`config.mk`:
```
export PLATFORM = ihp-sg13g2
export DESIGN_NAME = izz_mem_flat
export DESIGN_NICKNAME = d
export VERILOG_FILES = /design/src/rtl/izz_mem_if.sv /design/src/rtl/izz_mem.sv /design/src/flat_wrapper.sv
export SDC_FILE = /design/constraint.sdc
export NUM_CORES = 1
export LEC_CHECK = 0
export ABC_AREA = 1
export BUFFER_PORTS_ARGS = -buffer_cell sg13g2_buf_2
export CAP_MARGIN = 10
export CELL_PAD_IN_SITES_DETAIL_PLACEMENT = 1
export CELL_PAD_IN_SITES_GLOBAL_PLACEMENT = 2
export CORE_ASPECT_RATIO = 1.75
export CORE_UTILIZATION = 29
export DETAILED_ROUTE_END_ITERATION = 16
export GPL_TIMING_DRIVEN = 0
export HOLD_SLACK_MARGIN = 0.1
export PLACE_DENSITY = 0.64
export SYNTH_ARGS = -nofsm -noshare
export SYNTH_HDL_FRONTEND = slang
export SYNTH_SLANG_ARGS = --single-unit
```
`constraint.sdc`:
```
create_clock -name clk -period 1.9 [get_ports clk]
set_input_delay 0.095 -clock clk [delete_from_list [all_inputs] [get_ports clk]]
set_output_delay 0.095 -clock clk [all_outputs]
set_load 0.01 [all_outputs]
```
`src/rtl/izz_mem_if.sv`:
```
// ============================================================================
// Module      : izz_mem_if
// Description : Stream bundle for izz_mem (enable, zigzag input, raster output).
//               Optional out_sob present when IZZ_SOB_EN is defined.
// Revision    : 1.0 - initial release
// ============================================================================
`default_nettype none

interface izz_mem_if #(
  parameter int DW = 8
);
  logic          en;
  logic          in_valid;
  logic [DW-1:0] data_in;
  logic          out_valid;
  logic [DW-1:0] data_out;
`ifdef IZZ_SOB_EN
  logic          out_sob;

  modport master (output en, in_valid, data_in, input out_valid, data_out, out_sob);
  modport slave  (input en, in_valid, data_in, output out_valid, data_out, out_sob);
`else
  modport master (output en, in_valid, data_in, input out_valid, data_out);
  modport slave  (input en, in_valid, data_in, output out_valid, data_out);
`endif
endinterface

`default_nettype wire

```
`src/rtl/izz_mem.sv`:
```
// ============================================================================
// Module      : izz_mem
// Description : Inverse zigzag reorder of 8x8 coefficient blocks using
//               ping-pong 64-entry banks. Define IZZ_SOB_EN for out_sob.
// Revision    : 1.0 - initial release
// ============================================================================
`default_nettype none

module izz_mem #(
  parameter int DW = 8
) (
  input  logic       clk,
  input  logic       rst,
  izz_mem_if.slave   bus
);

  // Raster address of each zigzag index (JPEG scan order).
  localparam int ZZ_TO_RASTER [64] = '{
     0,  1,  8, 16,  9,  2,  3, 10, 17, 24, 32, 25, 18, 11,  4,  5,
    12, 19, 26, 33, 40, 48, 41, 34, 27, 20, 13,  6,  7, 14, 21, 28,
    35, 42, 49, 56, 57, 50, 43, 36, 29, 22, 15, 23, 30, 37, 44, 51,
    58, 59, 52, 45, 38, 31, 39, 46, 53, 60, 61, 54, 47, 55, 62, 63
  };

  typedef enum logic [0:0] {
    RD_IDLE = 1'b0,
    RD_RUN  = 1'b1
  } rd_state_e;

  rd_state_e     rd_state_q, rd_state_d;
  logic [5:0]    wr_cnt_q, wr_cnt_d;
  logic [5:0]    rd_cnt_q, rd_cnt_d;
  logic          bank_q, bank_d;
  logic          out_valid_q, out_valid_d;
  logic [DW-1:0] data_out_q, data_out_d;
`ifdef IZZ_SOB_EN
  logic          sob_q, sob_d;
`endif

  logic [DW-1:0] mem_q [128];
  logic          accept;
  logic          blk_done;
  logic [5:0]    wr_raster;

  assign accept    = bus.en && bus.in_valid;
  assign blk_done  = accept && (wr_cnt_q == 6'd63);
  assign wr_raster = 6'(ZZ_TO_RASTER[wr_cnt_q]);

  // Bank bank_q is being filled; the other bank is the one being drained.
  always_ff @(posedge clk) begin
    if (!rst && accept) begin
      mem_q[{bank_q, wr_raster}] <= bus.data_in;
    end
  end

  always_comb begin
    rd_state_d  = rd_state_q;
    wr_cnt_d    = wr_cnt_q;
    rd_cnt_d    = rd_cnt_q;
    bank_d      = bank_q;
    out_valid_d = out_valid_q;
    data_out_d  = data_out_q;
`ifdef IZZ_SOB_EN
    sob_d       = sob_q;
`endif
    if (bus.en) begin
      if (accept) begin
        wr_cnt_d = wr_cnt_q + 6'd1;
      end
      if (rd_state_q == RD_RUN) begin
        out_valid_d = 1'b1;
        data_out_d  = mem_q[{~bank_q, rd_cnt_q}];
        rd_cnt_d    = rd_cnt_q + 6'd1;
        if (rd_cnt_q == 6'd63) begin
          rd_state_d = RD_IDLE;
        end
      end else begin
        out_valid_d = 1'b0;
      end
`ifdef IZZ_SOB_EN
      sob_d = (rd_state_q == RD_RUN) && (rd_cnt_q == 6'd0);
`endif
      // A completed block overrides the end of the previous read phase.
      if (blk_done) begin
        bank_d     = ~bank_q;
        rd_state_d = RD_RUN;
        rd_cnt_d   = 6'd0;
      end
    end
  end

  always_ff @(posedge clk) begin
    if (rst) begin
      rd_state_q  <= RD_IDLE;
      wr_cnt_q    <= 6'd0;
      rd_cnt_q    <= 6'd0;
      bank_q      <= 1'b0;
      out_valid_q <= 1'b0;
      data_out_q  <= '0;
`ifdef IZZ_SOB_EN
      sob_q       <= 1'b0;
`endif
    end else begin
      rd_state_q  <= rd_state_d;
      wr_cnt_q    <= wr_cnt_d;
      rd_cnt_q    <= rd_cnt_d;
      bank_q      <= bank_d;
      out_valid_q <= out_valid_d;
      data_out_q  <= data_out_d;
`ifdef IZZ_SOB_EN
      sob_q       <= sob_d;
`endif
    end
  end

  assign bus.out_valid = out_valid_q;
  assign bus.data_out  = data_out_q;
`ifdef IZZ_SOB_EN
  assign bus.out_sob   = sob_q;
`endif

endmodule

`default_nettype wire

```
`src/flat_wrapper.sv`:
```
// flat-port wrapper written by rule: the top's interface ports become plain ports
module izz_mem_flat 
#(
  parameter int DW = 8
)
  (clk, rst, bus_en, bus_in_valid, bus_data_in, bus_out_valid, bus_data_out);
  izz_mem_if #(.DW(DW)) bus_i ();
  input  logic clk;
  input  logic rst;
  input wire logic [$bits(bus_i.en)-1:0] bus_en;
  input wire logic [$bits(bus_i.in_valid)-1:0] bus_in_valid;
  input wire logic [$bits(bus_i.data_in)-1:0] bus_data_in;
  output wire logic [$bits(bus_i.out_valid)-1:0] bus_out_valid;
  output wire logic [$bits(bus_i.data_out)-1:0] bus_data_out;
  assign bus_i.en = bus_en;
  assign bus_i.in_valid = bus_in_valid;
  assign bus_i.data_in = bus_data_in;
  assign bus_out_valid = bus_i.out_valid;
  assign bus_data_out = bus_i.data_out;
  izz_mem #(.DW(DW)) u_core (.clk(clk), .rst(rst), .bus(bus_i));
endmodule
```
== Word-level counts from Yosys, hierarchy flattened ==
Memory sizes are Yosys's and may differ from the RTL's. A register that Yosys moved wholly into a read port is not among the register bits.
Index checks and enable logic that the tools add are counted.
Storage, ports and cells
  register bits: 15
  memory bits (writable): 1024
  bits in read-only memories: 2048
  bits of input ports: 12
  output and inout bits: 9
  word-level logic and storage cells: 33
  memories: 2
Memory list
  (name not given): words 64, width 32, rd ports 1, clocked after Yosys merged registers in 0, wr ports 0, line izz_mem.sv:47  | assign wr_raster = 6'(ZZ_TO_RASTER[wr_cnt_q]);
  u_core.mem_q: words 128, width 8, rd ports 1, clocked after Yosys merged registers in 1, wr ports 1, line izz_mem.sv:40  | logic [DW-1:0] mem_q [128];
Operators by class
  add/subtract/negate cells: 2
  $lt $le $gt $ge: 1
  eq/ne operators: 2
  muxes and demuxes: 10
  bitwise gates (word level): 2
  reductions and logical operators: 9
Operators by type and width (number)
  $mux 6: 4
  $add 6x1->6 const B: 2
  $eq 6x6->1 const B: 2
  $reduce_and 2->1: 4
  $ge 7x7->1 const B: 1
  $not 6->7: 1
  $mux 1: 6
  $logic_and 1x1->1: 3
  $reduce_bool 2->1: 1
  $logic_not 1->1: 1
  $not 1->1: 1

== Logic depth before layout (Yosys ltp) ==
Gate-level depths: netlist of run 1.
  depth after elaboration: 4
  gate-level depth with buffers: 19
  depth with buffers taken out: 15

== Least setup slack after synthesis of run 1 ==
No wires, ideal clock.
  path type: register to register
  start: register u_core.wr_cnt_q[2]
  end: memory u_core.mem_q[81][6]
  library setup time: 0.126 ns
  arrival time: 1.489 ns
  data required time: 1.774 ns
  slack: 0.285 ns
  cell stages (with the launch flop): 19
  path buffers: 7
  clock period less this slack: 1.615 ns
  cells stage by stage: dfrbpq_1 > buf_8 > nor2_2 > buf_4 > inv_2 > nor2_1 > nand2_1 > a21o_1 > a22oi_1 > buf_4 > nand3_1 > nor2_2 > buf_8 > buf_8 > nand2_2 > buf_8 > buf_16 > nand2_1 > o21ai_1
On the way
  word-level cells in the longest chain between the ends: 4
  elaborated cells on any way between the ends: 5
  those cells by class: order compare (1); mux (2); bitwise (1); memory (1)
Ends and longest elaborated chain
  start: declaration: line izz_mem.sv:31  | logic [5:0] wr_cnt_q, wr_cnt_d;
  start signal: assignment: line izz_mem.sv:105  | wr_cnt_q <= wr_cnt_d;
  $not 6->7 (implied by the code) (*): line izz_mem.sv:47
  $mem_v2 64x32 / $ge 7x7->1 (equally long branches)
  $mux 6 (implied by the code) (*) (2 in a row): line izz_mem.sv:47
  end: declaration: line izz_mem.sv:40
Mark *: on every way between the ends. The rest lies on a longest branch, timed or not.

==> flow_summary.json, run 1 <==
{
  "cts_tree": "built",
  "regArea_um2": 51300,
  "worstSetupEndpointType": "register",
  "finalCritPeriodShare_pct": 137,
  "tightestPinTransition_ns": 0.688,
  "ioPinCount": 21,
  "drc_errors": 0,
  "via_per_inst": 6.81,
  "p_per_area_nw_per_um2": 400,
  "irDropWorstVdd_mv": 10.6,
  "hold_path_class": "in -> reg",
  "grt_pass1_vias": 49769,
  "criticalPathCategory": "reg -> reg",
  "drive_gt1_share_pct": 17.3,
  "die_x_um": 478,
  "track_usage_pct": 16.7,
  "final-hold-violation-count": 0,
  "clock_latency_ns": 0.41,
  "power_mw": 54.8,
  "io_buffers": 18,
  "fin_ws_ns": -0.700,
  "wl_per_cell_um": 62.2,
  "tap_cells": 0,
  "layout.nets": 8308,
  "row_count": 204,
  "hold_ws_ns": 0.233,
  "relSlewSlack_pct": 72.6,
  "multi_input_area_um2": 36200,
  "grt_pass1_wl_mm": 631,
  "ys_seq_area_share_pct": 51.5,
  "violations": "max-fanout violations, negative setup slack",
  "chipHeight_um": 810,
  "maxSlewViolCount": 0,
  "clkTransAtPathRegs_ns": 0.03,
  "ys_ff_latch": 1047,
  "grt_remaining_overflow": 0,
  "start_util_pct": 29.2,
  "core_um2": 341000,
  "arrival_ns": 2.88,
  "status": "finished with violations",
  "fanout_violations": 7,
  "clock_skew_ns": 0.0143,
  "drtAntennaViolNets": 0,
  "setup_viol": 1032,
  "routed_wl_mm": 517,
  "synthCells": 6074,
  "netlist_area_um2": 99600,
  "dp_hpwl_mm": 399,
  "ys.warnings.count": 1,
  "avgSynthCellArea_um2": 16.4,
  "grt_setup_unrepaired": "true",
  "synth_ff_type": "dfrbpq_1",
  "crit_fanout": 9,
  "cts.sinks": 1047,
  "critPathLaunchType": "register",
  "grt_max_degree": 9,
  "firstDrtPassIters": 5,
  "period_needed_ns": 2.60,
  "synthToLayoutAreaGrowth_pct": 37.7,
  "antenna_found_initial": 50,
  "drv_cap": 0,
  "cts_buffers": 172,
  "yosysUniqueCellTypes": 29,
  "htreeDepth": 5,
  "cts-root-buf": "buf_16",
  "critPathRequiredTime_ns": 2.18,
  "cts.path.max_buffers": 4,
  "gp_congestion": 0.528,
  "drt_iter0_drc": 7593,
  "via_count": 56627,
  "leakagePower_nw": 13200,
  "max_freq_mhz": 385,
  "place_inst": 7580,
  "stdcell_count": 8318,
  "dieArea_um2": 387000,
  "nFillCells": 23277
}
[final cells by class]
| type | instances | area share (%) |
|---|---|---|
| clock buffer | 181 | 5.99 |
| clock inverter | 1 | 0.00397 |
| inverter | 178 | 0.769 |
| timing repair buffer | 1008 | 12.5 |
| buffer | 626 | 11.4 |
| multi-input combinational | 4216 | 26.4 |
| antenna | 14 | 0.0556 |
| sequential | 1047 | 37.4 |
| tie | 1047 | 5.54 |
[path summary, 6_finish.rpt]
kind / slack [ns] / cells past startpoint / to / startpoint
worst max-delay path: -0.70 / 17 / u_core.bus.data_out[6] / u_core.rd_cnt_q[0]
worst min-delay path: 0.23 / 3 / u_core.bus.out_valid / bus_en
worst max register to register: -0.70 / 17 / u_core.bus.data_out[6] / u_core.rd_cnt_q[0]
worst min register to register: 0.28 / 2 / u_core.mem_q[104][2] / u_core.mem_q[104][2]
[cells in the mapped netlist, types with 11 or more instances]
cell type / count / area (µm²)
nand3_1: 593 / 5380
nor2_2: 11 / 120
buf_16: 104 / 4720
a21oi_1: 346 / 3140
buf_1: 217 / 1570
buf_2: 100 / 907
nor2b_1: 55 / 499
nand2_1: 1525 / 11100
dfrbpq_1: 1047 / 51300
nor2_1: 89 / 646
nand2_2: 125 / 1360
nand2b_1: 334 / 3030
inv_1: 173 / 942
buf_8: 152 / 3590
nor3_1: 23 / 209
buf_4: 59 / 856
o21ai_1: 1088 / 9870
[critical path, stage by stage, from the launching register on]
cell	delay [ns]
dfrbpq_2	0.20
buf_16	0.09
buf_1	0.08
nor2_2	0.15
buf_8	0.12
buf_16	0.10
buf_16	0.09
buf_16	0.08
buf_16	0.08
buf_16	0.10
a21oi_1	0.08
nand3_1	0.06
nand3_1	0.42
nand3_1	0.12
nand3_1	0.23
nand3_1	0.19
nand2_2	0.16
a21oi_2	0.08
[metal layers]
layer	global-route usage, %	vias up	routed length, µm
Metal3	22.2	3964	190000
Metal4	5.60	160	84200
Metal5	0	-	2730
Metal1	-	24311	-
Metal2	41.1	28192	241000
[placed cells by master, fill, tap and decap left out, types with 5 or more instances in the layout]
cell type	n
dfrbpq_1	1042
antennanp	14
nor2b_2	11
nand2b_1	334
nor3_1	20
nand2_1	1423
tiehi	1047
buf_2	121
nor2_1	74
inv_1	169
a21oi_1	328
inv_4	5
nand3b_1	6
nand2_2	227
a21oi_2	18
o21ai_1	1088
buf_8	356
buf_16	547
nand3_1	593
dfrbpq_2	5
nor2_2	26
nor2b_1	49
buf_4	114
a22oi_1	8
buf_1	674
[cells by family after synthesis]
| group | after synthesis | share of synthesized area, % |
|---|---|---|
| buf+inv | 810 | 12.7 |
| other cells | 1 | 0.00729 |
| xor+xnor | 3 | 0.0437 |
| compound gates | 1445 | 13.2 |
| flops | 1047 | 51.5 |
| simple gates | 2768 | 22.6 |
[state kept, by name (all words and copies together), names as in the netlist]
signal / count
u_core.bus.data_out: 8
u_core.rd_cnt_q: 6
u_core.rd_state_q: 1
u_core.wr_cnt_q: 6
u_core.bus.out_valid: 1
u_core.bank_q: 1
u_core.mem_q: 1024
[what timing repair did]
action | CTS | global route
hold buffers | 3 | 0
resized for setup | 1026 | 742
pin swaps | 122 | 168
endpoints found under the setup margin | 1040 | 1039
hold endpoints to repair | 7 | 0
setup buffers | 141 | 428
[report_power, final]
part	total (mW)	internal, mW	switching, mW
combinational	2.20	0.700	1.50
sequential	30.8	30.6	0.192
clock	21.9	13.9	7.96
[through the flow]
step,util [%],setup slack (ns),cell area (µm²),TNS (ns)
6_report,40.2,-0.700,137000,-294.92
5_1_grt,40.2,-0.718,137000,-450.03
4_1_cts,37.2,-0.731,127000,-357.72
3_5_place_dp,32.4,-3.29,111000,-873.04
3_3_place_gp,31.5,-1.82,107000,-249.56
2_1_floorplan,-,0.285,107000,0
(Power assumes the default switching activity.)
==> inputs of run 2 (changes only) <==
- clock period: 1.9 -> 3.1 ns (I/O delays scaled with it)
==> flow_summary.json, run 2 (synthesis results as in run 1) <==
{
  "dieArea_um2": 387000,
  "via_count": 54167,
  "final_common_cell": "nand2_1",
  "grt_pass1_vias": 49147,
  "core_um2": 341000,
  "setup_viol": 3,
  "final_cell_mix": "1517 x nand2_1, 1088 x o21ai_1, 1047 x dfrbpq_1, 1047 x tiehi, 593 x nand3_1",
  "multi_input_area_um2": 35700,
  "firstDrtPassIters": 5,
  "wl_per_cell_um": 64.8,
  "busiest_layer": "Metal2",
  "status": "finished with violations",
  "grt_remaining_overflow": 0,
  "routed_wl_mm": 505,
  "clock_skew_ns": 0.0132,
  "ioPinCount": 21,
  "largest_register_ffs": 1024,
  "irDropWorstVdd_mv": 11.7,
  "tap_cells": 0,
  "drive_gt1_share_pct": 13.0,
  "metal4_usage_pct": 6.32,
  "final-hold-violation-count": 0,
  "power_mw": 33.4,
  "hold_ws_ns": 0.270,
  "drc_errors": 0,
  "use_metal3_pct": 22.0,
  "clock_latency_ns": 0.41,
  "fanout_violations": 5,
  "worstSetupEndpointType": "register",
  "regArea_um2": 51300,
  "p_per_area_nw_per_um2": 275,
  "cts_tree": "built",
  "dp_hpwl_mm": 399,
  "period_needed_ns": 3.23,
  "leakagePower_nw": 13900,
  "cts_buffers": 172,
  "track_usage_pct": 16.5,
  "htreeDepth": 5,
  "drv_cap": 0,
  "synthToLayoutAreaGrowth_pct": 22.2,
  "fin_ws_ns": -0.132,
  "crit_fanout": 8,
  "startpoint": "u_core.rd_cnt_q[3]",
  "finalCritPeriodShare_pct": 104,
  "cp_common_cell": "nand3_1",
  "critPathRequiredTime_ns": 3.37,
  "grt_max_degree": 9,
  "r2r-start": "u_core.rd_cnt_q[3]",
  "tightestPinTransition_ns": 0.768,
  "antenna_found_initial": 60,
  "place_inst": 7580,
  "hold_path_class": "in -> reg",
  "grt_pass1_wl_mm": 623,
  "cts.path.max_buffers": 4,
  "final_util_pct": 35.6,
  "stdcell_count": 7794,
  "via_per_inst": 6.95,
  "relSlewSlack_pct": 69.4,
  "drt_iter0_drc": 7697,
  "die_x_um": 478,
  "gp_congestion": 0.528,
  "arrival_ns": 3.50,
  "drtAntennaViolNets": 0,
  "layout.nets": 7772,
  "critPathLaunchType": "register",
  "metal2_usage_pct": 39.7,
  "regMostFlops": "u_core.mem_q",
  "cp_slowest_cell": "nand3_1",
  "slowest_delay_ns": 0.48,
  "start_util_pct": 29.2,
  "violations": "max-fanout violations, negative setup slack",
  "chipHeight_um": 810,
  "clkTransAtPathRegs_ns": 0.03,
  "row_count": 204,
  "criticalPathCategory": "reg -> reg",
  "max_freq_mhz": 309,
  "cts-root-buf": "buf_16",
  "nFillCells": 24013,
  "cts.sinks": 1047,
  "worstPathCellList": "buf_2 > inv_2 > buf_1 > buf_4 > buf_2 > buf_4 > nand3_1 > nand3_1 > nand3_1 > nand3_1 > nand2_2 > a21oi_1",
  "place_ws_ns": -2.09,
  "io_buffers": 18,
  "maxSlewViolCount": 0,
  "holdCritStartpoint": "bus_en"
}
==> run 2: cell count changes in the layout (fill, tap and decap cells not counted), sizes merged <==
cell | before | now
dlygate4sd3 | 3 | 2
antennanp | 14 | 26
buf | 1812 | 1277
==> run 2: final timing paths <==
kind              cells after the start  slack, ns                     end
setup / recovery                     12      -0.13  u_core.bus.data_out[6]
hold / removal                        3       0.27    u_core.bus.out_valid
setup reg to reg                     12      -0.13  u_core.bus.data_out[6]
hold reg to reg                       2       0.28     u_core.mem_q[68][3]
==> run 2: critical path, delay by kind of cell, from the launching register on <==
| kind | cells | cell delay [ns] |
|---|---|---|
| compound gates | 1 | 0.10 |
| buf+inv | 6 | 1.66 |
| flops | 1 | 0.17 |
| simple gates | 5 | 1.15 |
==> run 2: layout make-up <==
cell class                 count  share of cell area, %
tie                         1047                   6.25
buffer                       632                   10.2
antenna                       26                  0.116
clock inverter                 1                0.00447
multi-input combinational   4216                   29.3
clock buffer                 181                   6.75
sequential                  1047                   42.2
inverter                     178                  0.816
timing repair buffer         466                   4.40
==> run 2: per-stage QoR <==
stage | TNS (ns) | instance area, µm²
global placement | -3.93 | 107000
floorplan | 0 | 107000
detailed placement | -28.64 | 111000
finish | -0.226 | 122000
global route | -0.00773 | 122000
CTS | -0.0397 | 121000
==> run 2: power breakdown <==
part,switching [mW],internal (mW)
Sequential,0.115,18.7
Clock,4.85,8.51
Combinational,0.876,0.307
Total,5.84,27.6
==> run 2: repair_timing <==
item / CTS / global route
setup endpoints to repair: 222 / 85
hold buffers: 2 / 0
resized for setup: 463 / 104
pin swaps: 36 / 40
endpoints found under the hold margin: 6 / 0
setup buffers: 0 / 4
==> run 2: metal layers <==
layer   vias to the layer above  share of wire (%)  routed length [µm]
Metal1                    23223                  -                   -
Metal2                    26940                 46              232000
Metal5                        -               0.36                1820
Metal4                      201                 17               83600
Metal3                     3803                 37              188000
==> inputs of run 3 (changes only) <==
- CELL_PAD_IN_SITES_DETAIL_PLACEMENT: 1 -> 0
- GPL_TIMING_DRIVEN: 0 -> not set
==> flow_summary.json, run 3 (synthesis results as in run 1) <==
{
  "busiest_layer": "Metal2",
  "period_needed_ns": 2.62,
  "row_count": 204,
  "swShare_pct": 16.3,
  "clock_power_share_pct": 39.7,
  "tap_cells": 0,
  "track_usage_pct": 8.71,
  "gp_congestion": 0.457,
  "grt_pass1_vias": 44138,
  "seq_power_share_pct": 57.3,
  "hold_depth": 3,
  "drtAntennaViolNets": 0,
  "critPathRequiredTime_ns": 3.35,
  "synthToLayoutAreaGrowth_pct": 11.0,
  "antenna_found_initial": 4,
  "clock_skew_ns": 0.0126,
  "tns_ns": 0,
  "start_util_pct": 29.2,
  "fanout_violations": 1,
  "via_count": 44623,
  "criticalPathCategory": "reg -> reg",
  "metal4_usage_pct": 0.417,
  "power_mw": 32.9,
  "dieArea_um2": 387000,
  "fin_area_um2": 111000,
  "power_frac_comb_pct": 3.0,
  "arrival_ns": 2.87,
  "grt_remaining_overflow": 0,
  "regMostFlops": "u_core.mem_q",
  "p_sw_mw": 5.35,
  "leakagePower_nw": 14800,
  "irDropWorstVdd_mv": 13.1,
  "ioPinCount": 21,
  "drc_errors": 0,
  "setup_viol": 0,
  "dp_hpwl_mm": 207,
  "maxSlewViolCount": 0,
  "hold_path_class": "in -> reg",
  "grt_pass1_wl_mm": 373,
  "firstDrtPassIters": 4,
  "grt_setup_unrepaired": "false",
  "drive_gt1_share_pct": 6.23,
  "layout.nets": 7520,
  "drt_iter0_drc": 2486,
  "p_int_mw": 27.5,
  "cts_buffers": 172,
  "place_ws_ns": 0.415,
  "via_per_inst": 5.93,
  "chipHeight_um": 810,
  "dpl_cell_area_um2": 102000,
  "worstSetupEndpointType": "register",
  "fin_ws_ns": 0.480,
  "routed_wl_mm": 267,
  "tightestPinTransition_ns": 0.598,
  "critPathLaunchType": "register",
  "wl_per_cell_um": 35.5,
  "cts_setup_buffers": 0,
  "crit_fanout": 8,
  "final_common_cell": "nand2_1",
  "largest_register_ffs": 1024,
  "p_per_area_nw_per_um2": 298,
  "violations": "max-fanout violations",
  "relSlewSlack_pct": 76.1,
  "core_um2": 341000,
  "clock_latency_ns": 0.39,
  "final-hold-violation-count": 0,
  "final_util_pct": 32.4,
  "wl_metal3_mm": 100,
  "max_freq_mhz": 382,
  "cts-root-buf": "buf_16",
  "ff2ff_path_depth": 11,
  "grt_max_degree": 9,
  "finalCritPeriodShare_pct": 84.5,
  "htreeDepth": 5,
  "status": "finished with violations",
  "metal2_usage_pct": 23.7,
  "cts.path.max_buffers": 4,
  "cts.sinks": 1047,
  "wl_metal4_mm": 10.2,
  "cts_tree": "built",
  "drv_cap": 0,
  "die_x_um": 478,
  "use_metal3_pct": 11.9,
  "clkTransAtPathRegs_ns": 0.03,
  "final_cell_mix": "1525 x nand2_1, 1088 x o21ai_1, 1047 x dfrbpq_1, 1047 x tiehi, 700 x buf_1",
  "io_buffers": 20,
  "metal2_length_mm": 156
}
-- run 3: cell count changes in the layout (fill, tap and decap cells not counted), moves of 8 or more --
cell,before,now
buf_1,427,700
buf_8,250,14
buf_4,164,18
buf_16,291,181
buf_2,145,108
antennanp,26,6
nand2_1,1517,1525
nand2_2,133,125
-- run 3: worst paths after layout --
kind	startpoint	end	slack, ns
worst min-delay path	bus_data_in[3]	u_core.mem_q[85][3]	0.25
worst min register to register	u_core.mem_q[113][1]	u_core.mem_q[113][1]	0.28
worst max register to register	u_core.wr_cnt_q[1]	u_core.mem_q[86][1]	0.48
worst max-delay path	u_core.wr_cnt_q[1]	u_core.mem_q[86][1]	0.48
-- run 3: power groups by stage --
stage                     combinational (mW)  sequential [mW]  clock (mW)
after global routing                    1.13             18.9        13.6
final                                  0.988             18.9        13.0
after global placement                 0.984             19.0           0
after detailed placement               0.983             19.0           0
after floorplan                        0.663             19.0           0
after CTS                              0.992             18.9        13.1
-- run 3: metal layers --
metal | vias up | part of all wire [%]
Metal5 | - | 0.0034
Metal4 | 4 | 3.8
Metal3 | 877 | 38
Metal2 | 21128 | 59
Metal1 | 22614 | -
-- run 3: metrics by stage --
| stage | hold slack, ns | cells |
|---|---|---|
| final | 0.251 | 7522 |
| after global routing | 0.118 | 7516 |
| after CTS | 0.107 | 7516 |
| after detailed placement | 0.278 | 7328 |
| after global placement | 0.275 | 7328 |
| after floorplan | 0.264 | 7120 |
-- run 3: timing repair --
item / in CTS / in global routing
gates resized for setup: 0 / 0
hold endpoints to repair: 17 / 0
hold buffers: 6 / 0
-- run 3: cell type report --
cell class / count / area [µm²]
fillers: 22849 / 231000
flip-flops and latches: 1047 / 51300
multi-input cells: 4216 / 35700
clock buffers: 181 / 8210
tie cells: 1047 / 7600
repair buffers: 846 / 6750
inverters: 178 / 989
diodes: 6 / 32.7
clock inverters: 1 / 5.44
-- run 3: worst max-delay path, stage by stage (launching register included) --
cell,delay [ns]
dfrbpq_1,0.20
buf_1,0.17
nor2_2,0.20
nor2_1,0.11
a21o_1,0.14
a22oi_1,0.17
nand2_1,0.35
nor2_1,0.20
buf_1,0.37
nand2_2,0.27
buf_1,0.19
o21ai_1,0.11
